File: config.mk
export PLATFORM = ihp-sg13g2
export DESIGN_NAME = uart_frame_decoder_flat
export DESIGN_NICKNAME = d
export VERILOG_FILES = /design/src/rtl/uart_pkg.sv /design/src/rtl/uart_frame_decoder_if.sv /design/src/rtl/uart_frame_buf.sv /design/src/rtl/uart_frame_decoder.sv /design/src/flat_wrapper.sv
export SDC_FILE = /design/constraint.sdc
export NUM_CORES = 1
export LEC_CHECK = 0
export BUFFER_PORTS_ARGS = -buffer_cell sg13g2_buf_2
export CAP_MARGIN = 20
export CORE_MARGIN = 20
export CORE_UTILIZATION = 30
export DETAILED_ROUTE_END_ITERATION = 6
export GPL_TIMING_DRIVEN = 0
export PLACE_DENSITY = 0.56
export REMOVE_ABC_BUFFERS = 1
export SLEW_MARGIN = 20
export SYNTH_ARGS = -nofsm -noshare
export SYNTH_HDL_FRONTEND = slang
export SYNTH_HIERARCHICAL = 1
export SYNTH_SLANG_ARGS = --single-unit
File: constraint.sdc
create_clock -name clk -period 3.56 [get_ports clk]
set_input_delay 0.178 -clock clk [delete_from_list [all_inputs] [get_ports clk]]
set_output_delay 0.178 -clock clk [all_outputs]
set_load 0.02 [all_outputs]
File: src/rtl/uart_pkg.sv
// Shared types and constants for the UART frame decoder: FSM states, the sync byte,
// default sizing and a small address-width helper.
package uart_pkg;

    typedef enum logic [2:0] {
        ST_HUNT    = 3'd0,
        ST_LEN     = 3'd1,
        ST_PAYLOAD = 3'd2,
        ST_CKSUM   = 3'd3,
        ST_OUTPUT  = 3'd4
    } state_t;

    localparam logic [7:0] SYNC_BYTE             = 8'hA5;
    localparam int         DEFAULT_MAX_LEN       = 16;
    localparam int         DEFAULT_TIMEOUT_TICKS = 160;

    // Buffer address width; never below one bit so a single-entry buffer still has a port.
    function automatic int addr_width(input int depth);
        return (depth <= 2) ? 1 : $clog2(depth);
    endfunction

endpackage

File: src/rtl/uart_frame_decoder_if.sv
// Payload output stream of the UART frame decoder.
// Handshake: a byte transfers on every rising edge where out_valid && out_ready; while
// out_valid=1 and out_ready=0 the producer holds out_data/out_last unchanged, and
// out_valid never drops without a transfer. out_last marks the final byte of a frame.
interface uart_frame_decoder_if;
    logic [7:0] out_data;
    logic       out_valid;
    logic       out_ready;
    logic       out_last;

    modport master (
        output out_data,
        output out_valid,
        output out_last,
        input  out_ready
    );

    modport slave (
        input  out_data,
        input  out_valid,
        input  out_last,
        output out_ready
    );
endinterface

File: src/rtl/uart_frame_buf.sv
// Payload buffer for the frame decoder: DEPTH x 8 register file with one synchronous
// write port and one combinational read port.
module uart_frame_buf
    import uart_pkg::*;
#(
    parameter int DEPTH = DEFAULT_MAX_LEN,
    parameter int AW    = addr_width(DEPTH)
) (
    input  logic          clk,
    input  logic          wr_en,
    input  logic [AW-1:0] wr_addr,
    input  logic [7:0]    wr_data,
    input  logic [AW-1:0] rd_addr,
    output logic [7:0]    rd_data
);

    logic [7:0] mem [DEPTH];

    always_ff @(posedge clk) begin
        if (wr_en) begin
            mem[wr_addr] <= wr_data;
        end
    end

    assign rd_data = mem[rd_addr];

endmodule

File: src/rtl/uart_frame_decoder.sv
// Decodes SYNC/LEN/payload/CKSUM frames from a byte receiver and streams the payload out.
// Optional inter-byte timeout is built in when UART_FRAME_TIMEOUT_EN is defined.
module uart_frame_decoder
    import uart_pkg::*;
#(
    parameter int MAX_LEN       = DEFAULT_MAX_LEN,
    parameter int TIMEOUT_TICKS = DEFAULT_TIMEOUT_TICKS
) (
    input  logic                        clk,
    input  logic                        rst,
    input  logic                        baud_tick,
    input  logic [7:0]                  rx_data,
    input  logic                        rx_done,
    uart_frame_decoder_if.master        stream,
    output logic                        frame_ok,
    output logic                        err_len,
    output logic                        err_cksum,
    output logic                        err_ovr,
    output logic                        err_timeout,
    output state_t                      dbg_state
);

    localparam int         AW        = addr_width(MAX_LEN);
    localparam logic [7:0] MAX_LEN_B = 8'(MAX_LEN);

    state_t     state, state_n;
    logic [7:0] len, len_n;
    logic [7:0] idx, idx_n;
    logic [7:0] cksum, cksum_n;
    logic [7:0] data, data_n;
    logic       valid, valid_n;
    logic       last, last_n;
    logic       ok_n, elen_n, eck_n, eovr_n;
    logic       wr_en;
    logic [AW-1:0] rd_addr;
    logic [7:0] rd_data;
    logic [7:0] idx_inc;

`ifdef UART_FRAME_TIMEOUT_EN
    localparam int TW = $clog2(TIMEOUT_TICKS + 1);
    logic [TW-1:0] tcnt, tcnt_n;
    logic          eto_n;
`else
    logic unused_tick;
    assign unused_tick = baud_tick;
    assign err_timeout = 1'b0;
`endif

    assign idx_inc = idx + 8'd1;

    uart_frame_buf #(
        .DEPTH (MAX_LEN),
        .AW    (AW)
    ) u_buf (
        .clk     (clk),
        .wr_en   (wr_en),
        .wr_addr (idx[AW-1:0]),
        .wr_data (rx_data),
        .rd_addr (rd_addr),
        .rd_data (rd_data)
    );

    always_comb begin
        state_n = state;
        len_n   = len;
        idx_n   = idx;
        cksum_n = cksum;
        data_n  = data;
        valid_n = valid;
        last_n  = last;
        ok_n    = 1'b0;
        elen_n  = 1'b0;
        eck_n   = 1'b0;
        eovr_n  = 1'b0;
        wr_en   = 1'b0;
        rd_addr = '0;
`ifdef UART_FRAME_TIMEOUT_EN
        tcnt_n  = tcnt;
        eto_n   = 1'b0;
`endif
        unique case (state)
            ST_HUNT: begin
                if (rx_done && rx_data == SYNC_BYTE) begin
                    state_n = ST_LEN;
                end
            end
            ST_LEN: begin
                if (rx_done) begin
                    if (rx_data == 8'd0 || rx_data > MAX_LEN_B) begin
                        elen_n  = 1'b1;
                        state_n = ST_HUNT;
                    end else begin
                        len_n   = rx_data;
                        cksum_n = rx_data;
                        idx_n   = 8'd0;
                        state_n = ST_PAYLOAD;
                    end
                end
            end
            ST_PAYLOAD: begin
                if (rx_done) begin
                    wr_en   = 1'b1;
                    cksum_n = cksum ^ rx_data;
                    idx_n   = idx_inc;
                    if (idx == len - 8'd1) begin
                        state_n = ST_CKSUM;
                    end
                end
            end
            ST_CKSUM: begin
                if (rx_done) begin
                    if (rx_data == cksum) begin
                        ok_n    = 1'b1;
                        valid_n = 1'b1;
                        data_n  = rd_data;
                        last_n  = (len == 8'd1);
                        idx_n   = 8'd0;
                        state_n = ST_OUTPUT;
                    end else begin
                        eck_n   = 1'b1;
                        state_n = ST_HUNT;
                    end
                end
            end
            ST_OUTPUT: begin
                // Read ahead so the next byte is ready the moment the current one is taken.
                rd_addr = idx_inc[AW-1:0];
                if (rx_done) begin
                    eovr_n = 1'b1;
                end
                if (valid && stream.out_ready) begin
                    if (last) begin
                        valid_n = 1'b0;
                        last_n  = 1'b0;
                        idx_n   = 8'd0;
                        state_n = ST_HUNT;
                    end else begin
                        data_n = rd_data;
                        idx_n  = idx_inc;
                        last_n = (idx_inc == len - 8'd1);
                    end
                end
            end
            default: begin
                state_n = ST_HUNT;
            end
        endcase
`ifdef UART_FRAME_TIMEOUT_EN
        // A byte arriving on the final tick restarts the count instead of timing out.
        if (state == ST_LEN || state == ST_PAYLOAD || state == ST_CKSUM) begin
            if (rx_done) begin
                tcnt_n = '0;
            end else if (baud_tick) begin
                if (tcnt == TW'(TIMEOUT_TICKS - 1)) begin
                    tcnt_n  = '0;
                    eto_n   = 1'b1;
                    state_n = ST_HUNT;
                end else begin
                    tcnt_n = tcnt + TW'(1);
                end
            end
        end else begin
            tcnt_n = '0;
        end
`endif
    end

    always_ff @(posedge clk) begin
        if (rst) begin
            state     <= ST_HUNT;
            len       <= 8'd0;
            idx       <= 8'd0;
            cksum     <= 8'd0;
            data      <= 8'd0;
            valid     <= 1'b0;
            last      <= 1'b0;
            frame_ok  <= 1'b0;
            err_len   <= 1'b0;
            err_cksum <= 1'b0;
            err_ovr   <= 1'b0;
        end else begin
            state     <= state_n;
            len       <= len_n;
            idx       <= idx_n;
            cksum     <= cksum_n;
            data      <= data_n;
            valid     <= valid_n;
            last      <= last_n;
            frame_ok  <= ok_n;
            err_len   <= elen_n;
            err_cksum <= eck_n;
            err_ovr   <= eovr_n;
        end
    end

`ifdef UART_FRAME_TIMEOUT_EN
    always_ff @(posedge clk) begin
        if (rst) begin
            tcnt        <= '0;
            err_timeout <= 1'b0;
        end else begin
            tcnt        <= tcnt_n;
            err_timeout <= eto_n;
        end
    end
`endif

    assign stream.out_data  = data;
    assign stream.out_valid = valid;
    assign stream.out_last  = last;
    assign dbg_state        = state;

endmodule

File: src/flat_wrapper.sv
// flat-port wrapper written by rule: the top's interface ports become plain ports
module uart_frame_decoder_flat import uart_pkg::*;
#(
    parameter int MAX_LEN       = DEFAULT_MAX_LEN,
    parameter int TIMEOUT_TICKS = DEFAULT_TIMEOUT_TICKS
)
  (clk, rst, baud_tick, rx_data, rx_done, frame_ok, err_len, err_cksum, err_ovr, err_timeout, dbg_state, stream_out_data, stream_out_valid, stream_out_last, stream_out_ready);
  uart_frame_decoder_if stream_i ();
  input  logic clk;
  input  logic rst;
  input  logic baud_tick;
  input  logic [7:0] rx_data;
  input  logic rx_done;
  output logic frame_ok;
  output logic err_len;
  output logic err_cksum;
  output logic err_ovr;
  output logic err_timeout;
  output state_t dbg_state;
  output wire logic [$bits(stream_i.out_data)-1:0] stream_out_data;
  output wire logic [$bits(stream_i.out_valid)-1:0] stream_out_valid;
  output wire logic [$bits(stream_i.out_last)-1:0] stream_out_last;
  input wire logic [$bits(stream_i.out_ready)-1:0] stream_out_ready;
  assign stream_out_data = stream_i.out_data;
  assign stream_out_valid = stream_i.out_valid;
  assign stream_out_last = stream_i.out_last;
  assign stream_i.out_ready = stream_out_ready;
  uart_frame_decoder #(.MAX_LEN(MAX_LEN), .TIMEOUT_TICKS(TIMEOUT_TICKS)) u_core (.clk(clk), .rst(rst), .baud_tick(baud_tick), .rx_data(rx_data), .rx_done(rx_done), .stream(stream_i), .frame_ok(frame_ok), .err_len(err_len), .err_cksum(err_cksum), .err_ovr(err_ovr), .err_timeout(err_timeout), .dbg_state(dbg_state));
endmodule
* Yosys cells after proc, flatten, opt, wreduce, memory -nomap -nowiden *
Memory sizes are Yosys's and may differ from the RTL's.
Cells that the tools add are included.

storage, ports and cells
  input port bits = 13
  memory bits (read-only) = 0
  memories kept = 1
  output and inout port bits = 18
  bits in registers = 41
  word-level logic and storage cells = 103
  latch bits = 0
  bits in writable memories = 128

cells by class
  equality and inequality tests = 19
  mux-type cells = 45
  divide/modulo/power cells = 0
  bitwise logic cells = 6
  reductions and logical operators = 18
  $mul = 0
  shift-type cells = 0
  $add $sub $neg = 2
  $lt $le $gt $ge = 1

memories
  name              depth  bits a word  read ports  clocked after Yosys merged registers in  write ports  line                  source
  u_core.u_buf.mem  16     8            1           0                                        1            uart_frame_buf.sv:17  logic [7:0] mem [DEPTH];

operators with widths
  operator                                               number
  two-way mux 8 bit                                      14
  one-hot mux 8 bit (2 select lines)                     2
  one-hot mux 8 bit (4 select lines)                     1
  equality test 8 bit                                    3
  two-way mux 3 bit                                      8
  two-way mux 1 bit                                      15
  one-hot mux 3 bit (5 select lines)                     1
  AND reduction 7 bit                                    2
  inequality test 2 x 1 -> 1 bit, second input constant  5
  inequality test 2 bit, second input constant           5
  AND reduction 5 bit                                    2
  adder 8 x 1 -> 8 bit, second input constant            1
  equality test 8 x 1 -> 1 bit, second input constant    1
  equality test 8 bit, second input constant             1
  > comparator 8 x 5 -> 1 bit, second input constant     1
  zero test 8 bit                                        1
  AND reduction 4 bit                                    2
  subtractor 8 x 1 -> 8 bit, second input constant       1
  XOR 8 bit                                              1
  equality test 3 x 2 -> 1 bit, second input constant    2
  OR reduction 3 bit                                     2
  NOT 1 bit                                              5
  two-way mux 4 bit                                      1
  one-hot mux 1 bit (2 select lines)                     2
  10 further kinds                                       12

* Logic depth before layout (Yosys ltp) *
Gate-level depths: netlist of run 1.
An unclocked memory read counts as a cell.

  depth in word-level cells = 6
  depth in mapped cells = 11
  depth with buffers taken out = 8

* By module *
The synthesis of run 1 kept the hierarchy.

modules (own cells, without submodules)
  module              cells an instance  area each (um^2)  times used  sequential area each (um^2)
  uart_frame_buf      386                10923.9           1           6270.6
  uart_frame_decoder  352                5043.9            1           2008.5

* Least setup slack after synthesis of run 1 *
OpenSTA, ideal clock, no wires.

  path kind = flip-flop to flip-flop
  start = register u_core.idx[1]
  end = register u_core.data[6], in the netlist u_core/stream.out_data[6]
  library setup time = 0.122 ns
  cell stages (with the launch flop) = 12
  clock period less this slack = 1.685 ns
  path slack = 1.875 ns
  buffers on the path = 3
  required time = 3.438 ns
  arrival = 1.562 ns
  path through = dfrbpq_1 -> buf_1 -> nand2_1 -> xor2_1 -> nor2_1 -> buf_4 -> buf_4 -> mux4_1 -> a22oi_1 -> nand2_1 -> mux2_1 -> nor2b_1

on the way
  cells in the longest elaborated chain, start to end = 6
  elaborated cells on any way between the ends = 8
  those cells by class = add/sub (1); mux (6); memory (1)

RTL lines
  what                                         line                                                  source
  from (decl)                                  uart_frame_decoder.sv:28                              logic [7:0] idx, idx_n;
  from (signal assigned)                       uart_frame_decoder.sv:184                             idx <= idx_n;
  adder 8 x 1 -> 8 bit *                       uart_frame_decoder.sv:49                              assign idx_inc = idx + 8'd1;
  two-way mux 4 bit *                          uart_frame_decoder.sv:81                              unique case (state)
  via u_core.rd_addr[2]                        uart_frame_decoder.sv:35                              logic [AW-1:0] rd_addr;
  memory (16 x 8 bit) *                        --
  two-way mux 8 bit, on equally long branches  uart_frame_decoder.sv:132, uart_frame_decoder.sv:112
  two-way mux 8 bit, on equally long branches  uart_frame_decoder.sv:131, uart_frame_decoder.sv:111
  one-hot mux 8 bit (2 select lines) *         uart_frame_decoder.sv:81
  via u_core.data_n[6]                         uart_frame_decoder.sv:30                              logic [7:0] data, data_n;
  to (signal assigned)                         uart_frame_decoder.sv:186                             data <= data_n;
  to (decl)                                    uart_frame_decoder.sv:30

Mark *: on every way through the listed nets, which the timed path passes. The rest lies on a longest branch. The select of a mux whose other input is x is not followed.
A chain may end at the register's enable or synchronous reset.

* Worst setup path after layout of run 1 *
  start = register u_core.state[1], in the netlist u_core/dbg_state[1]
  end = register u_core.data[0], in the netlist u_core/stream.out_data[0]

on the way
  cells in the longest elaborated chain, start to end = 6
  elaborated cells on any way between the ends = 15
  those cells by class = eq/ne (6); mux (6); reduce/logical (2); memory (1)

RTL lines
  what                                         line                                                  source
  from (decl)                                  uart_frame_decoder.sv:26                              state_t state, state_n;
  from (signal assigned)                       uart_frame_decoder.sv:182                             state <= state_n;
  equality test 3 bit *                        uart_frame_decoder.sv:81
  two-way mux 4 bit *                          uart_frame_decoder.sv:81
  via u_core.rd_addr[2]                        uart_frame_decoder.sv:35
  memory (16 x 8 bit) *                        --
  two-way mux 8 bit, on equally long branches  uart_frame_decoder.sv:132, uart_frame_decoder.sv:112
  two-way mux 8 bit, on equally long branches  uart_frame_decoder.sv:131, uart_frame_decoder.sv:111
  one-hot mux 8 bit (2 select lines) *         uart_frame_decoder.sv:81
  via u_core.data_n[0]                         uart_frame_decoder.sv:30

Marked as above.

==> results of run 1 <==
==> worst max-delay path, stage by stage, from the launching register on <==
cell	delay (ps)
sg13g2_dfrbpq_1	190
sg13g2_buf_1	150
sg13g2_nor2_1	130
sg13g2_nand2_1	260
sg13g2_nor2_1	130
sg13g2_buf_1	230
sg13g2_buf_1	400
sg13g2_buf_1	440
sg13g2_mux4_1	380
sg13g2_a22oi_1	150
sg13g2_nand2_1	90
sg13g2_mux2_1	120
sg13g2_nor2b_1	70
==> flip-flops by register name, summed over array words and instances (netlist names) <==
signal,flops
u_core/cksum,8
u_core/dbg_state,3
u_core/err_cksum,1
u_core/err_len,1
u_core/err_ovr,1
u_core/frame_ok,1
u_core/idx,8
u_core/len,8
u_core/stream.out_data,8
u_core/stream.out_last,1
u_core/stream.out_valid,1
u_core/u_buf/mem,128
==> logic make-up after synthesis <==
family                 share of synthesized area
AND/OR/NAND/NOR                           0.1057
multiplexers                              0.2329
flip-flops                                0.5185
AO/OA/AOI/OAI                            0.06325
buffers and inverters                    0.05466
XOR/XNOR                                 0.02363
other                                   0.001364
==> per-layer routing <==
layer | vias up | GRT usage | share of wire
Metal2 | 2635 | 0.1301 | 0.50
Metal3 | 69 | 0.09941 | 0.49
Metal5 | - | 0 | 0.00013
Metal4 | 2 | 0 | 0.013
Metal1 | 3127 | - | -
==> final cells by class <==
| cell class | count | area, µm² | area share |
|---|---|---|---|
| Inverter | 18 | 97.98 | 0.005234 |
| Sequential cell | 169 | 8279 | 0.4423 |
| Clock buffer | 49 | 1504 | 0.08035 |
| Timing Repair Buffer | 94 | 760.2 | 0.04061 |
| Clock inverter | 9 | 48.99 | 0.002617 |
| Tie cell | 170 | 1234 | 0.06591 |
| Multi-Input combinational cell | 481 | 6795 | 0.3630 |
==> synthesized netlist by cell type (all sizes together) <==
library cell / n
dfrbpq: 169
mux2: 137
buf: 67
a21oi: 40
nor2: 40
nand2: 39
mux4: 32
o21ai: 28
a22oi: 19
inv: 18
nor3: 18
nand2b: 15
nor2b: 15
xnor2: 13
xor2: 13
and2: 11
nand3: 10
a21o: 9
nor4: 9
nand3b: 8
or2: 7
nand4: 6
a221oi: 5
and3: 3
and4: 2
or4: 2
tiehi: 2
tielo: 1
==> power by group through the flow <==
stage	sequential (W)	combinational, W	clock [W]
final	0.00257	0.0000764	0.00198
after global routing	0.00257	0.0000875	0.00210
after CTS	0.00257	0.0000755	0.00201
after detailed placement	0.00259	0.0000730	0
after global placement	0.00259	0.0000606	0
after floorplan	0.00259	0.0000276	0
==> metrics by stage <==
step / hold slack, ps / setup slack [ps]
after floorplan: 230.7 / 138.1
after global placement: 308.0 / -1188
after detailed placement: 309.4 / 653.8
after CTS: 38.52 / 650.7
after global routing: 66.70 / 551.2
final: 56.44 / 704.5
==> worst min path at each step <==
stage                             end
2_1_floorplan         u_core/cksum[0]
3_3_place_gp   u_core/u_buf/mem[5][1]
3_5_place_dp   u_core/u_buf/mem[4][7]
4_1_cts                u_core/err_len
5_1_grt               u_core/frame_ok
6_report               u_core/err_len
==> report_table.html, run 1 <==
<table>
<tr><th>Metric</th><th>Value</th></tr>
<tr><th colspan="2">Clocking</th></tr>
<tr><td>CTS tree</td><td>done</td></tr>
<tr><td>TritonCTS Buffers</td><td>just under 50</td></tr>
<tr><td>Post-CTS Setup Inserts</td><td>0</td></tr>
<tr><td>CTS Root Cell</td><td>sg13g2_buf_8</td></tr>
<tr><td>Skew-Pair Late Insertion Delay</td><td>between 300 and 400 ps</td></tr>
<tr><td>Maximum buffer depth of the clock tree</td><td>3</td></tr>
<tr><td>Clock edge transition at the registers on the reported setup and hold paths</td><td>approximately 30 ps</td></tr>
<tr><td>Total number of H-tree levels</td><td>5</td></tr>
<tr><td>Hold bufs inserted after CTS</td><td>3</td></tr>
<tr><td>Count of clock tree sinks</td><td>between 150 and 200</td></tr>
<tr><td>Resize count post-CTS</td><td>0</td></tr>
<tr><th colspan="2">Die</th></tr>
<tr><td>Floorplan die area</td><td>73280 µm²</td></tr>
<tr><td>Core Footprint</td><td>approximately 52000 µm²</td></tr>
<tr><td>Horizontal extent of the die</td><td>between 200 and 300 µm</td></tr>
<tr><td>Die height</td><td>270.7 µm</td></tr>
<tr><td>Well Taps</td><td>0</td></tr>
<tr><td>Initial core utilization</td><td>0.3056</td></tr>
<tr><td>Top-level I/O count</td><td>31</td></tr>
<tr><td>Floorplan row count</td><td>60</td></tr>
<tr><th colspan="2">Run status</th></tr>
<tr><td>Failing checks</td><td>fanout limit</td></tr>
<tr><td>Outcome</td><td>complete, but fails checks</td></tr>
<tr><th colspan="2">Route</th></tr>
<tr><td>Total wire length after detailed routing</td><td>about 30 mm</td></tr>
<tr><td>Metal4 WL</td><td>between 300 and 400 µm</td></tr>
<tr><td>Initial DRC count</td><td>200</td></tr>
<tr><td>Via total after detailed routing</td><td>5833</td></tr>
<tr><td>Initial DRT Pass Iterations</td><td>4</td></tr>
<tr><td>Residual DRC count</td><td>0</td></tr>
<tr><td>Wire length per cell after detailed routing</td><td>31.03 µm</td></tr>
<tr><td>Vias per std cell</td><td>5.892</td></tr>
<tr><td>WL Metal2</td><td>15.37 mm</td></tr>
<tr><td>Number of nets with antenna violations after detailed routing</td><td>0</td></tr>
<tr><td>Metal3 layer wire length in the routed design</td><td>between 10 and 15 mm</td></tr>
<tr><th colspan="2">Synthesis</th></tr>
<tr><td>Area share of the largest cell type after synthesis</td><td>0.5185</td></tr>
<tr><td>Distinct cell type count after synthesis</td><td>36</td></tr>
<tr><td>Ys Warns</td><td>5</td></tr>
<tr><td>Average footprint of a synthesized cell</td><td>around 22 µm²</td></tr>
<tr><td>Yosys top cell by area</td><td>sg13g2_dfrbpq_1</td></tr>
<tr><td>Count of mapped cells out of synthesis</td><td>738</td></tr>
<tr><td>Number of register bits inferred by synthesis</td><td>169</td></tr>
<tr><td>Post-synthesis sequential area ratio</td><td>0.5185</td></tr>
<tr><td>Post-synthesis instance area</td><td>around 16000 µm²</td></tr>
<tr><td>Top post-synthesis cells by area</td><td>sg13g2_dfrbpq_1 52%, sg13g2_mux2_1 15%, sg13g2_mux4_1 7.6%</td></tr>
<tr><th colspan="2">Critical path</th></tr>
<tr><td>End point of the critical path</td><td>u_core/stream.out_data[0]</td></tr>
<tr><td>Terminus of the critical flop-to-flop path</td><td>u_core/stream.out_data[0]</td></tr>
<tr><td>Critical path data required time</td><td>approximately 3800 ps</td></tr>
<tr><td>Kind of critical path</td><td>flip-flop to flip-flop</td></tr>
<tr><td>Origin of the worst setup path</td><td>u_core/dbg_state[1]</td></tr>
<tr><td>Type of element launching the critical path</td><td>flip-flop</td></tr>
<tr><td>Worst r2r src</td><td>u_core/dbg_state[1]</td></tr>
<tr><td>Maximum fanout encountered on the critical timing path</td><td>8</td></tr>
<tr><td>Register-to-register setup slack</td><td>700 ps</td></tr>
<tr><td>Worst setup EP type</td><td>flip-flop</td></tr>
<tr><td>Arrival @ worst endpoint</td><td>between 3000 and 4000 ps</td></tr>
<tr><td>Length in cells of the worst reg-to-reg path</td><td>12</td></tr>
<tr><th colspan="2">Timing</th></tr>
<tr><td>Finish-stage setup viols</td><td>0</td></tr>
<tr><td>Worst rel slew slack</td><td>0.5665</td></tr>
<tr><td>Final TNS setup</td><td>0 ps</td></tr>
<tr><td>Worst clock skew on the final layout</td><td>around 22 ps</td></tr>
<tr><td>Number of failing hold endpoints at the final stage</td><td>0</td></tr>
<tr><td>Share of the cycle needed by the critical path after routing</td><td>0.8021</td></tr>
<tr><td>Final max-slew violation count</td><td>0</td></tr>
<tr><td>Max Clk Rate</td><td>between 300 and 400 MHz</td></tr>
<tr><td>Post-layout min period</td><td>roughly 2900 ps</td></tr>
<tr><td>Transition time at the pin with the least slew margin</td><td>around 1100 ps</td></tr>
<tr><td>Unrepaired setup endpoints after global routing</td><td>no</td></tr>
<tr><td>Number of max-fanout violations in the final report</td><td>1</td></tr>
<tr><th colspan="2">Layout</th></tr>
<tr><td>Antenna Cells</td><td>0</td></tr>
<tr><td>Fraction of layout cells with a size suffix above 1</td><td>0.09394</td></tr>
<tr><td>Count of fill cells added during filler insertion</td><td>3252</td></tr>
<tr><td>P&amp;R area growth vs syn</td><td>17.23%</td></tr>
<tr><td>Most frequent cells in the layout</td><td>169 x sg13g2_dfrbpq_1, 169 x sg13g2_tiehi, 129 x sg13g2_mux2_1</td></tr>
<tr><td>Finished Core Util</td><td>0.3582</td></tr>
<tr><td>Non-filler cells in the finished layout</td><td>~1000</td></tr>
<tr><td>Post-route cell area</td><td>around 19000 µm²</td></tr>
<tr><td>Net count, final</td><td>996</td></tr>
<tr><th colspan="2">Min path</th></tr>
<tr><td>Min-Delay Path Depth</td><td>3</td></tr>
<tr><td>Min-Delay Path Class</td><td>primary input to flip-flop</td></tr>
<tr><td>Startpoint of the lowest-slack hold path</td><td>rx_done</td></tr>
<tr><th colspan="2">GRT</th></tr>
<tr><td>Overall track demand over capacity in global routing</td><td>0.05665</td></tr>
<tr><td>Maximum number of pins on one net before global-route repair</td><td>17</td></tr>
<tr><td>Total congestion overflow</td><td>0</td></tr>
<tr><td>Vias in the first global route</td><td>~6400</td></tr>
<tr><td>Antenna violations before repair</td><td>0</td></tr>
<tr><td>Wire length of the first global-routing pass</td><td>between 40 and 50 mm</td></tr>
<tr><th colspan="2">Power</th></tr>
<tr><td>Internal power of the cells</td><td>about 0.0039 W</td></tr>
<tr><td>Total leakage power</td><td>2195 nW</td></tr>
<tr><td>Clock share of power</td><td>0.428</td></tr>
<tr><td>Peak supply drop</td><td>slightly below 5000 µV</td></tr>
<tr><td>Power density over the cells</td><td>247.4 nW/µm²</td></tr>
<tr><td>Post-layout total power</td><td>~0.0046 W</td></tr>
<tr><td>Sequential group share of total power</td><td>0.555</td></tr>
<tr><td>Share of total power in combinational logic</td><td>0.016</td></tr>
<tr><td>Switching Fraction</td><td>0.1515</td></tr>
<tr><td>Switching Power</td><td>approximately 0.0007 W</td></tr>
<tr><th colspan="2">Placed design</th></tr>
<tr><td>Number of port buffers</td><td>28</td></tr>
<tr><td>Global placement routability congestion</td><td>0.4781</td></tr>
<tr><td>Dpl cells</td><td>929</td></tr>
<tr><td>Placed Area</td><td>between 15000 and 20000 µm²</td></tr>
<tr><td>Final HPWL from detailed placement</td><td>22.23 mm</td></tr>
<tr><th colspan="2">Flow run</th></tr>
<tr><td>Max-cap viol count</td><td>0</td></tr>
</table>
No activity file was read; power rests on OpenSTA's default activity.
==> run 2, diff against run 1 <==
==> constraint.sdc (replaced) <==
create_clock -name clk -period 3 [get_ports clk]
set_input_delay 0.15 -clock clk [delete_from_list [all_inputs] [get_ports clk]]
set_output_delay 0.15 -clock clk [all_outputs]
set_load 0.02 [all_outputs]
==> run 2 against run 1 <==
  * The run still ends with fanout limit unresolved
  * Clock power up 19%
  * Critical endpoint is now u_core/stream.out_data[1]
  * Utilization about the same
  * Largest cell class unchanged
  * Routed wire length unchanged
  * Worst setup slack worse by 530 ps
==> report_table.html, run 2 (same netlist as run 1, synthesis figures left out) <==
<table>
<tr><th>Metric</th><th>Value</th></tr>
<tr><th colspan="2">Die</th></tr>
<tr><td>Top-level I/O count</td><td>31</td></tr>
<tr><td>Die height</td><td>270.7 µm</td></tr>
<tr><td>Horizontal extent of the die</td><td>270.7 µm</td></tr>
<tr><td>Well Taps</td><td>0</td></tr>
<tr><td>Floorplan row count</td><td>60</td></tr>
<tr><td>Floorplan die area</td><td>~73000 µm²</td></tr>
<tr><td>Core Footprint</td><td>between 50000 and 60000 µm²</td></tr>
<tr><td>Initial core utilization</td><td>0.3056</td></tr>
<tr><th colspan="2">GRT</th></tr>
<tr><td>Maximum number of pins on one net before global-route repair</td><td>17</td></tr>
<tr><td>Global Route Metal2 Usage</td><td>0.1301</td></tr>
<tr><td>Total congestion overflow</td><td>0</td></tr>
<tr><td>Overall track demand over capacity in global routing</td><td>0.05665</td></tr>
<tr><td>Grt Metal3 use</td><td>0.09941</td></tr>
<tr><td>Metal4 demand-to-capacity share in global routing</td><td>0</td></tr>
<tr><td>Wire length of the first global-routing pass</td><td>46.71 mm</td></tr>
<tr><td>Vias in the first global route</td><td>6384</td></tr>
<tr><td>Global-route layer with the greatest usage</td><td>Metal2</td></tr>
<tr><td>Antenna violations before repair</td><td>0</td></tr>
<tr><th colspan="2">Clocking</th></tr>
<tr><td>Skew-Pair Late Insertion Delay</td><td>around 380 ps</td></tr>
<tr><td>CTS tree</td><td>done</td></tr>
<tr><td>Maximum buffer depth of the clock tree</td><td>3</td></tr>
<tr><td>CTS Root Cell</td><td>sg13g2_buf_8</td></tr>
<tr><td>Clock edge transition at the registers on the reported setup and hold paths</td><td>~30 ps</td></tr>
<tr><td>TritonCTS Buffers</td><td>slightly below 50</td></tr>
<tr><td>Post-CTS Setup Inserts</td><td>0</td></tr>
<tr><td>Total number of H-tree levels</td><td>5</td></tr>
<tr><td>Count of clock tree sinks</td><td>between 150 and 200</td></tr>
<tr><th colspan="2">Layout</th></tr>
<tr><td>P&amp;R area growth vs syn</td><td>17.24%</td></tr>
<tr><td>Finished Core Util</td><td>0.3583</td></tr>
<tr><td>Net count, final</td><td>about 1000</td></tr>
<tr><td>Antenna Cells</td><td>0</td></tr>
<tr><td>Non-filler cells in the finished layout</td><td>a little under 1000</td></tr>
<tr><td>Post-route cell area</td><td>~19000 µm²</td></tr>
<tr><td>Max reg flops</td><td>between 100 and 150</td></tr>
<tr><td>Fraction of layout cells with a size suffix above 1</td><td>0.09495</td></tr>
<tr><td>Count of fill cells added during filler insertion</td><td>3252</td></tr>
<tr><td>Most frequent cells in the layout</td><td>169 x sg13g2_dfrbpq_1, 169 x sg13g2_tiehi, 129 x sg13g2_mux2_1</td></tr>
<tr><td>Reg with most FFs</td><td>u_core/u_buf/mem</td></tr>
<tr><th colspan="2">Power</th></tr>
<tr><td>Power density over the cells</td><td>293.5 nW/µm²</td></tr>
<tr><td>Total leakage power</td><td>around 2200 nW</td></tr>
<tr><td>Peak supply drop</td><td>between 5000 and 6000 µV</td></tr>
<tr><th colspan="2">Min path</th></tr>
<tr><td>Min-Delay Path Depth</td><td>3</td></tr>
<tr><td>Min-Delay Path Class</td><td>primary input to flip-flop</td></tr>
<tr><td>Startpoint of the lowest-slack hold path</td><td>rx_done</td></tr>
<tr><td>Worst-case hold path end point</td><td>u_core/err_len</td></tr>
<tr><th colspan="2">Critical path</th></tr>
<tr><td>Length in cells of the worst reg-to-reg path</td><td>12</td></tr>
<tr><td>Maximum fanout encountered on the critical timing path</td><td>8</td></tr>
<tr><td>Register-to-register setup slack</td><td>about 170 ps</td></tr>
<tr><td>Kind of critical path</td><td>flip-flop to flip-flop</td></tr>
<tr><td>Arrival @ worst endpoint</td><td>3080 ps</td></tr>
<tr><td>Type of element launching the critical path</td><td>flip-flop</td></tr>
<tr><td>Worst setup EP type</td><td>flip-flop</td></tr>
<tr><td>Terminus of the critical flop-to-flop path</td><td>u_core/stream.out_data[1]</td></tr>
<tr><td>Critical path data required time</td><td>about 3300 ps</td></tr>
<tr><td>Worst r2r src</td><td>u_core/dbg_state[1]</td></tr>
<tr><th colspan="2">Timing</th></tr>
<tr><td>Max Clk Rate</td><td>353.3 MHz</td></tr>
<tr><td>Post-layout min period</td><td>~2800 ps</td></tr>
<tr><td>Worst clock skew on the final layout</td><td>approximately 22 ps</td></tr>
<tr><td>Finish-stage setup viols</td><td>0</td></tr>
<tr><td>Worst rel slew slack</td><td>0.5661</td></tr>
<tr><td>Number of failing hold endpoints at the final stage</td><td>0</td></tr>
<tr><td>Final max-slew violation count</td><td>0</td></tr>
<tr><td>Unrepaired setup endpoints after global routing</td><td>no</td></tr>
<tr><td>Number of max-fanout violations in the final report</td><td>1</td></tr>
<tr><td>Transition time at the pin with the least slew margin</td><td>around 1100 ps</td></tr>
<tr><td>Final TNS setup</td><td>0 ps</td></tr>
<tr><td>Share of the cycle needed by the critical path after routing</td><td>0.9435</td></tr>
<tr><th colspan="2">Route</th></tr>
<tr><td>Number of nets with antenna violations after detailed routing</td><td>0</td></tr>
<tr><td>Residual DRC count</td><td>0</td></tr>
<tr><td>Wire length per cell after detailed routing</td><td>about 31 µm</td></tr>
<tr><td>Metal3 layer wire length in the routed design</td><td>approximately 15 mm</td></tr>
<tr><td>Total wire length after detailed routing</td><td>about 31 mm</td></tr>
<tr><td>Initial DRT Pass Iterations</td><td>4</td></tr>
<tr><td>Metal4 WL</td><td>between 400 and 500 µm</td></tr>
<tr><td>Initial DRC count</td><td>190</td></tr>
<tr><td>Vias per std cell</td><td>5.891</td></tr>
<tr><td>Via total after detailed routing</td><td>around 5800</td></tr>
<tr><td>WL Metal2</td><td>around 15 mm</td></tr>
<tr><th colspan="2">Placed design</th></tr>
<tr><td>Final HPWL from detailed placement</td><td>roughly 22 mm</td></tr>
<tr><td>Number of port buffers</td><td>28</td></tr>
<tr><td>Dpl cells</td><td>slightly above 900</td></tr>
<tr><td>Placed Area</td><td>about 17000 µm²</td></tr>
<tr><td>Global placement routability congestion</td><td>approximately 0.48</td></tr>
<tr><th colspan="2">Run status</th></tr>
<tr><td>Failing checks</td><td>fanout limit</td></tr>
<tr><td>Outcome</td><td>complete, but fails checks</td></tr>
<tr><th colspan="2">Flow run</th></tr>
<tr><td>Max-cap viol count</td><td>0</td></tr>
</table>
[run 2: changes by cell type in the layout (fill, tap and decap cells not counted)]
cell	previous run	this run
sg13g2_buf_2	28	29
sg13g2_buf_1	63	62
[run 2: where the power goes]
part / total (W) / switching (W) / internal (W)
combinational: 0.0000908 / 0.0000712 / 0.0000195
clock: 0.00235 / 0.000760 / 0.00159
sequential: 0.00305 / 0.0000000956 / 0.00305
total: 0.00549 / 0.000832 / 0.00466
[run 2: worst max path at each step]
| stage | end | startpoint | slack [ps] | cells after the start |
|---|---|---|---|---|
| after floorplan | u_core/stream.out_data[0] | u_core/idx[0] | -420 | 8 |
| after global placement | u_core/stream.out_data[4] | u_core/idx[0] | -1750 | 8 |
| after detailed placement | u_core/stream.out_data[2] | u_core/dbg_state[1] | 90 | 12 |
| after CTS | u_core/stream.out_data[2] | u_core/dbg_state[1] | 90 | 12 |
| after global routing | u_core/stream.out_data[5] | u_core/dbg_state[1] | 50 | 12 |
| final | u_core/stream.out_data[1] | u_core/dbg_state[1] | 170 | 12 |
[run 2: final cells by class]
class                           count  area (µm²)  share of cell area
Inverter                           18       97.98            0.005234
Multi-Input combinational cell    481        6795              0.3630
Clock inverter                      9       48.99            0.002617
Clock buffer                       49        1504             0.08035
Tie cell                          170        1234             0.06590
Timing Repair Buffer               94       762.0             0.04071
Sequential cell                   169        8279              0.4422
[run 2: critical path, cell delays in order (launching register included)]
cell and delay [ps]:
sg13g2_dfrbpq_1 190, sg13g2_buf_1 150, sg13g2_nor2_1 130, sg13g2_nand2_1 260, sg13g2_nor2_1 130, sg13g2_buf_1 240
sg13g2_buf_1 430, sg13g2_buf_1 410, sg13g2_mux4_1 330, sg13g2_a22oi_1 170, sg13g2_nand2_1 90, sg13g2_mux2_1 120
sg13g2_nor2b_1 70
[run 2: metrics by stage]
step / hold WS [ps] / power (W) / worst slack, ps
6_report: 27.99 / 0.005495 / 169.6
2_1_floorplan: 202.7 / 0.003111 / -421.9
3_3_place_gp: 308.0 / 0.003150 / -1748
4_1_cts: 10.52 / 0.005526 / 90.68
3_5_place_dp: 309.4 / 0.003165 / 93.76
5_1_grt: 38.70 / 0.005641 / 54.50
[run 2: per-layer routing]
metal	vias to the layer above	share of wire
Metal4	4	0.014
Metal1	3125	-
Metal5	-	0.00036
Metal3	69	0.49
Metal2	2634	0.50
[run 2: repair_timing]
| item | in CTS | in global routing |
|---|---|---|
| hold buffers | 3 | 0 |
| endpoints found under the hold margin | 5 | 0 |
| gates resized for setup | 0 | 1 |
| setup endpoints to repair | 0 | 1 |
==> run 3, diff against run 2 <==
--- a/config.mk
+++ b/config.mk
@@ -13,8 +13,6 @@
 export GPL_TIMING_DRIVEN = 0
 export PLACE_DENSITY = 0.56
 export REMOVE_ABC_BUFFERS = 1
-export SLEW_MARGIN = 20
 export SYNTH_ARGS = -nofsm -noshare
 export SYNTH_HDL_FRONTEND = slang
-export SYNTH_HIERARCHICAL = 1
 export SYNTH_SLANG_ARGS = --single-unit
==> run 3 against run 2 <==
  * The run still ends with fanout limit unresolved
  * Clock-buffer cell count unchanged
  * Non-clock buffer count rose by 25
  * Combinational power increased by 0.4%
  * Clock power about the same
  * Die area is 4.4% higher
  * Via count is 24% higher
  * Power is essentially flat
  * Utilization increased by 0.079 points
  * Global-route usage is 0.86 points higher
  * Fmax up 3.9%
  * Largest power group unchanged
==> report_table.html, run 3 <==
<table>
<tr><th>Metric</th><th>Value</th></tr>
<tr><th colspan="2">Run status</th></tr>
<tr><td>Outcome</td><td>complete, but fails checks</td></tr>
<tr><td>Failing checks</td><td>fanout limit</td></tr>
<tr><th colspan="2">Die</th></tr>
<tr><td>Floorplan row count</td><td>61</td></tr>
<tr><td>Core Footprint</td><td>~54000 µm²</td></tr>
<tr><td>Well Taps</td><td>0</td></tr>
<tr><td>Floorplan die area</td><td>76520 µm²</td></tr>
<tr><td>Initial core utilization</td><td>0.3085</td></tr>
<tr><td>Die height</td><td>276.6 µm</td></tr>
<tr><td>Horizontal extent of the die</td><td>276.6 µm</td></tr>
<tr><td>Top-level I/O count</td><td>31</td></tr>
<tr><th colspan="2">Power</th></tr>
<tr><td>Total leakage power</td><td>2276 nW</td></tr>
<tr><td>Peak supply drop</td><td>around 6000 µV</td></tr>
<tr><td>Share of total power in combinational logic</td><td>0.017</td></tr>
<tr><td>Switching Fraction</td><td>0.1538</td></tr>
<tr><td>Sequential group share of total power</td><td>0.553</td></tr>
<tr><td>Switching Power</td><td>between 0.0008 and 0.0009 W</td></tr>
<tr><td>Power density over the cells</td><td>280.8 nW/µm²</td></tr>
<tr><td>Internal power of the cells</td><td>0.004644 W</td></tr>
<tr><td>Clock share of power</td><td>0.430</td></tr>
<tr><th colspan="2">Synthesis</th></tr>
<tr><td>Post-synthesis instance area</td><td>between 15000 and 20000 µm²</td></tr>
<tr><td>Ys Warns</td><td>1</td></tr>
<tr><td>Number of register bits inferred by synthesis</td><td>around 170</td></tr>
<tr><td>Most common cell in the netlist</td><td>sg13g2_dfrbpq_1</td></tr>
<tr><td>Distinct cell type count after synthesis</td><td>slightly above 40</td></tr>
<tr><td>Count of mapped cells out of synthesis</td><td>approximately 890</td></tr>
<tr><td>Average footprint of a synthesized cell</td><td>between 15 and 20 µm²</td></tr>
<tr><td>Area share of the largest cell type after synthesis</td><td>0.4929</td></tr>
<tr><td>Yosys top cell by area</td><td>sg13g2_dfrbpq_1</td></tr>
<tr><td>Most frequent cells after synthesis</td><td>169 x sg13g2_dfrbpq_1, 146 x sg13g2_mux2_1, 79 x sg13g2_o21ai_1</td></tr>
<tr><td>Top post-synthesis cells by area</td><td>sg13g2_dfrbpq_1 49%, sg13g2_mux2_1 16%, sg13g2_o21ai_1 4.3%</td></tr>
<tr><td>Most instantiated flip-flop cell in the synthesis netlist</td><td>sg13g2_dfrbpq_1</td></tr>
<tr><td>Post-synthesis sequential area ratio</td><td>0.4929</td></tr>
<tr><th colspan="2">Timing</th></tr>
<tr><td>Hold WS</td><td>approximately 180 ps</td></tr>
<tr><td>Worst rel slew slack</td><td>0.5201</td></tr>
<tr><td>Final max-slew violation count</td><td>0</td></tr>
<tr><td>Unrepaired setup endpoints after global routing</td><td>no</td></tr>
<tr><td>Share of the cycle needed by the critical path after routing</td><td>0.9081</td></tr>
<tr><td>Max Clk Rate</td><td>367.1 MHz</td></tr>
<tr><td>Number of failing hold endpoints at the final stage</td><td>0</td></tr>
<tr><td>Finish-stage setup viols</td><td>0</td></tr>
<tr><td>Number of max-fanout violations in the final report</td><td>1</td></tr>
<tr><td>Worst clock skew on the final layout</td><td>roughly 9 ps</td></tr>
<tr><td>Transition time at the pin with the least slew margin</td><td>~1200 ps</td></tr>
<tr><td>Post-layout min period</td><td>about 2700 ps</td></tr>
<tr><th colspan="2">Clocking</th></tr>
<tr><td>CTS tree</td><td>done</td></tr>
<tr><td>Hold bufs inserted after CTS</td><td>2</td></tr>
<tr><td>Post-CTS Setup Inserts</td><td>0</td></tr>
<tr><td>Skew-Pair Late Insertion Delay</td><td>between 300 and 400 ps</td></tr>
<tr><td>TritonCTS Buffers</td><td>49</td></tr>
<tr><td>Total number of H-tree levels</td><td>5</td></tr>
<tr><td>Count of clock tree sinks</td><td>approximately 170</td></tr>
<tr><td>Resize count post-CTS</td><td>0</td></tr>
<tr><td>Maximum buffer depth of the clock tree</td><td>3</td></tr>
<tr><td>CTS Root Cell</td><td>sg13g2_buf_8</td></tr>
<tr><td>Clock edge transition at the registers on the reported setup and hold paths</td><td>30 ps</td></tr>
<tr><th colspan="2">GRT</th></tr>
<tr><td>Total congestion overflow</td><td>0</td></tr>
<tr><td>Vias in the first global route</td><td>between 7000 and 8000</td></tr>
<tr><td>Maximum number of pins on one net before global-route repair</td><td>17</td></tr>
<tr><td>Wire length of the first global-routing pass</td><td>between 50 and 60 mm</td></tr>
<tr><td>Overall track demand over capacity in global routing</td><td>0.06530</td></tr>
<tr><td>Antenna violations before repair</td><td>0</td></tr>
<tr><th colspan="2">Critical path</th></tr>
<tr><td>Worst setup EP type</td><td>flip-flop</td></tr>
<tr><td>Crit path buf inv count</td><td>3</td></tr>
<tr><td>Cell type of the slowest stage on the worst timing path</td><td>sg13g2_nor3_1</td></tr>
<tr><td>Arrival @ worst endpoint</td><td>a little under 3000 ps</td></tr>
<tr><td>Maximum fanout encountered on the critical timing path</td><td>8</td></tr>
<tr><td>Critical path data required time</td><td>3250 ps</td></tr>
<tr><td>Cell repeated most along the worst path</td><td>sg13g2_buf_1</td></tr>
<tr><td>Largest stage delay on the critical path</td><td>roughly 790 ps</td></tr>
<tr><td>Type of element launching the critical path</td><td>flip-flop</td></tr>
<tr><td>Kind of critical path</td><td>flip-flop to flip-flop</td></tr>
<tr><td>Ordered list of cells on the worst path</td><td>buf_1, inv_1, buf_1, nor2_1, nand2_1, nor3_1, mux2_1</td></tr>
<tr><td>Kind of cell with the highest combined delay on the critical path</td><td>simple AND/OR/NAND/NOR gates</td></tr>
<tr><th colspan="2">Min path</th></tr>
<tr><td>Min-Delay Path Class</td><td>primary input to flip-flop</td></tr>
<tr><th colspan="2">Flow run</th></tr>
<tr><td>Max-cap viol count</td><td>0</td></tr>
<tr><th colspan="2">Layout</th></tr>
<tr><td>Reg with most FFs</td><td>u_core.u_buf.mem</td></tr>
<tr><td>Max reg flops</td><td>around 130</td></tr>
<tr><td>Net count, final</td><td>~1200</td></tr>
<tr><td>Count of fill cells added during filler insertion</td><td>3437</td></tr>
<tr><td>Post-route cell area</td><td>between 15000 and 20000 µm²</td></tr>
<tr><td>P&amp;R area growth vs syn</td><td>16.40%</td></tr>
<tr><td>Fraction of layout cells with a size suffix above 1</td><td>0.09059</td></tr>
<tr><td>Antenna Cells</td><td>0</td></tr>
<tr><td>Most frequent cells in the layout</td><td>169 x sg13g2_dfrbpq_1, 169 x sg13g2_tiehi, 146 x sg13g2_mux2_1</td></tr>
<tr><th colspan="2">Placed design</th></tr>
<tr><td>Placed Area</td><td>between 15000 and 20000 µm²</td></tr>
<tr><td>Global placement routability congestion</td><td>approximately 0.47</td></tr>
<tr><td>Number of port buffers</td><td>28</td></tr>
<tr><td>Final HPWL from detailed placement</td><td>about 29 mm</td></tr>
<tr><th colspan="2">Route</th></tr>
<tr><td>Vias per std cell</td><td>~6.3</td></tr>
<tr><td>Initial DRT Pass Iterations</td><td>4</td></tr>
<tr><td>Via total after detailed routing</td><td>around 7200</td></tr>
<tr><td>Initial DRC count</td><td>500</td></tr>
<tr><td>Number of nets with antenna violations after detailed routing</td><td>0</td></tr>
<tr><td>Residual DRC count</td><td>0</td></tr>
<tr><td>Wire length per cell after detailed routing</td><td>32.99 µm</td></tr>
<tr><td>Total wire length after detailed routing</td><td>between 30 and 40 mm</td></tr>
</table>
==> run 3: cell count changes after synthesis, moves of 10 or more <==
cell             delta
sg13g2_a21oi_1     +16
sg13g2_a221oi_1    +10
sg13g2_buf_2       +26
sg13g2_mux2_1      +17
sg13g2_mux4_1      -24
sg13g2_nand3_1     +11
sg13g2_nor3_1      +23
sg13g2_o21ai_1     +51
==> run 3: final timing paths <==
check	to	startpoint	slack, ps	cells after the start
max	u_core.u_buf.mem[1][5]	u_core.idx[0]	280	7
max reg2reg	u_core.u_buf.mem[1][5]	u_core.idx[0]	280	7
min reg2reg	u_core.len[6]	u_core.len[6]	300	1
min	u_core.u_buf.mem[14][5]	rx_data[5]	180	3
==> run 3: tightest hold or removal path, cell delays in order <==
cell and delay (ps):
sg13g2_buf_2 60, sg13g2_buf_1 160, sg13g2_mux2_1 150
==> run 3: cell families (layout without fill, tap and decap cells) <==
group	Yosys count	after routing	synth area share
flops	169	169	0.4929
other cells	2	170	0.0008641
simple gates	247	247	0.1353
xor+xnor	29	29	0.02506
buf+inv	115	204	0.06611
mux	154	154	0.1759
compound gates	175	175	0.1039
==> run 3: layer usage <==
layer	up-vias	wire length, µm	GRT usage
Metal1	3632	-	-
Metal2	3405	19180	0.1558
Metal3	180	17390	0.1089
Metal4	4	1301	0.001232
Metal5	-	7	0
==> run 3: per-stage QoR <==
| stage | TNS (ps) | cells | setup WS (ps) | util | power, W |
|---|---|---|---|---|---|
| 3_3_place_gp | -7294 | 999 | -412.7 | 0.3179 | 0.003136 |
| 3_5_place_dp | 0 | 1087 | 255.4 | 0.3296 | 0.003149 |
| 2_1_floorplan | 0 | 971 | 717.3 | - | 0.003095 |
| 4_1_cts | 0 | 1147 | 225.2 | 0.3588 | 0.005510 |
| 5_1_grt | 0 | 1148 | 52.42 | 0.3591 | 0.005623 |
| 6_report | 0 | 1148 | 275.8 | 0.3591 | 0.005491 |
==> run 3: power groups by stage <==
stage	registers, W	clock network (W)	logic [W]
4_1_cts	0.00304	0.00239	0.0000876
3_3_place_gp	0.00306	0	0.0000724
5_1_grt	0.00303	0.00249	0.000104
6_report	0.00304	0.00236	0.0000912
3_5_place_dp	0.00306	0	0.0000858
2_1_floorplan	0.00306	0	0.0000318
==> run 3: final cells by class <==
class / count / area (µm²) / share of cell area
Timing Repair Buffer: 119 / 941.7 / 0.04816
Sequential cell: 169 / 8279 / 0.4234
Tie cell: 170 / 1234 / 0.06310
Multi-Input combinational cell: 605 / 7394 / 0.3782
Inverter: 27 / 150.6 / 0.007702
Clock inverter: 9 / 48.99 / 0.002506
Clock buffer: 49 / 1504 / 0.07693
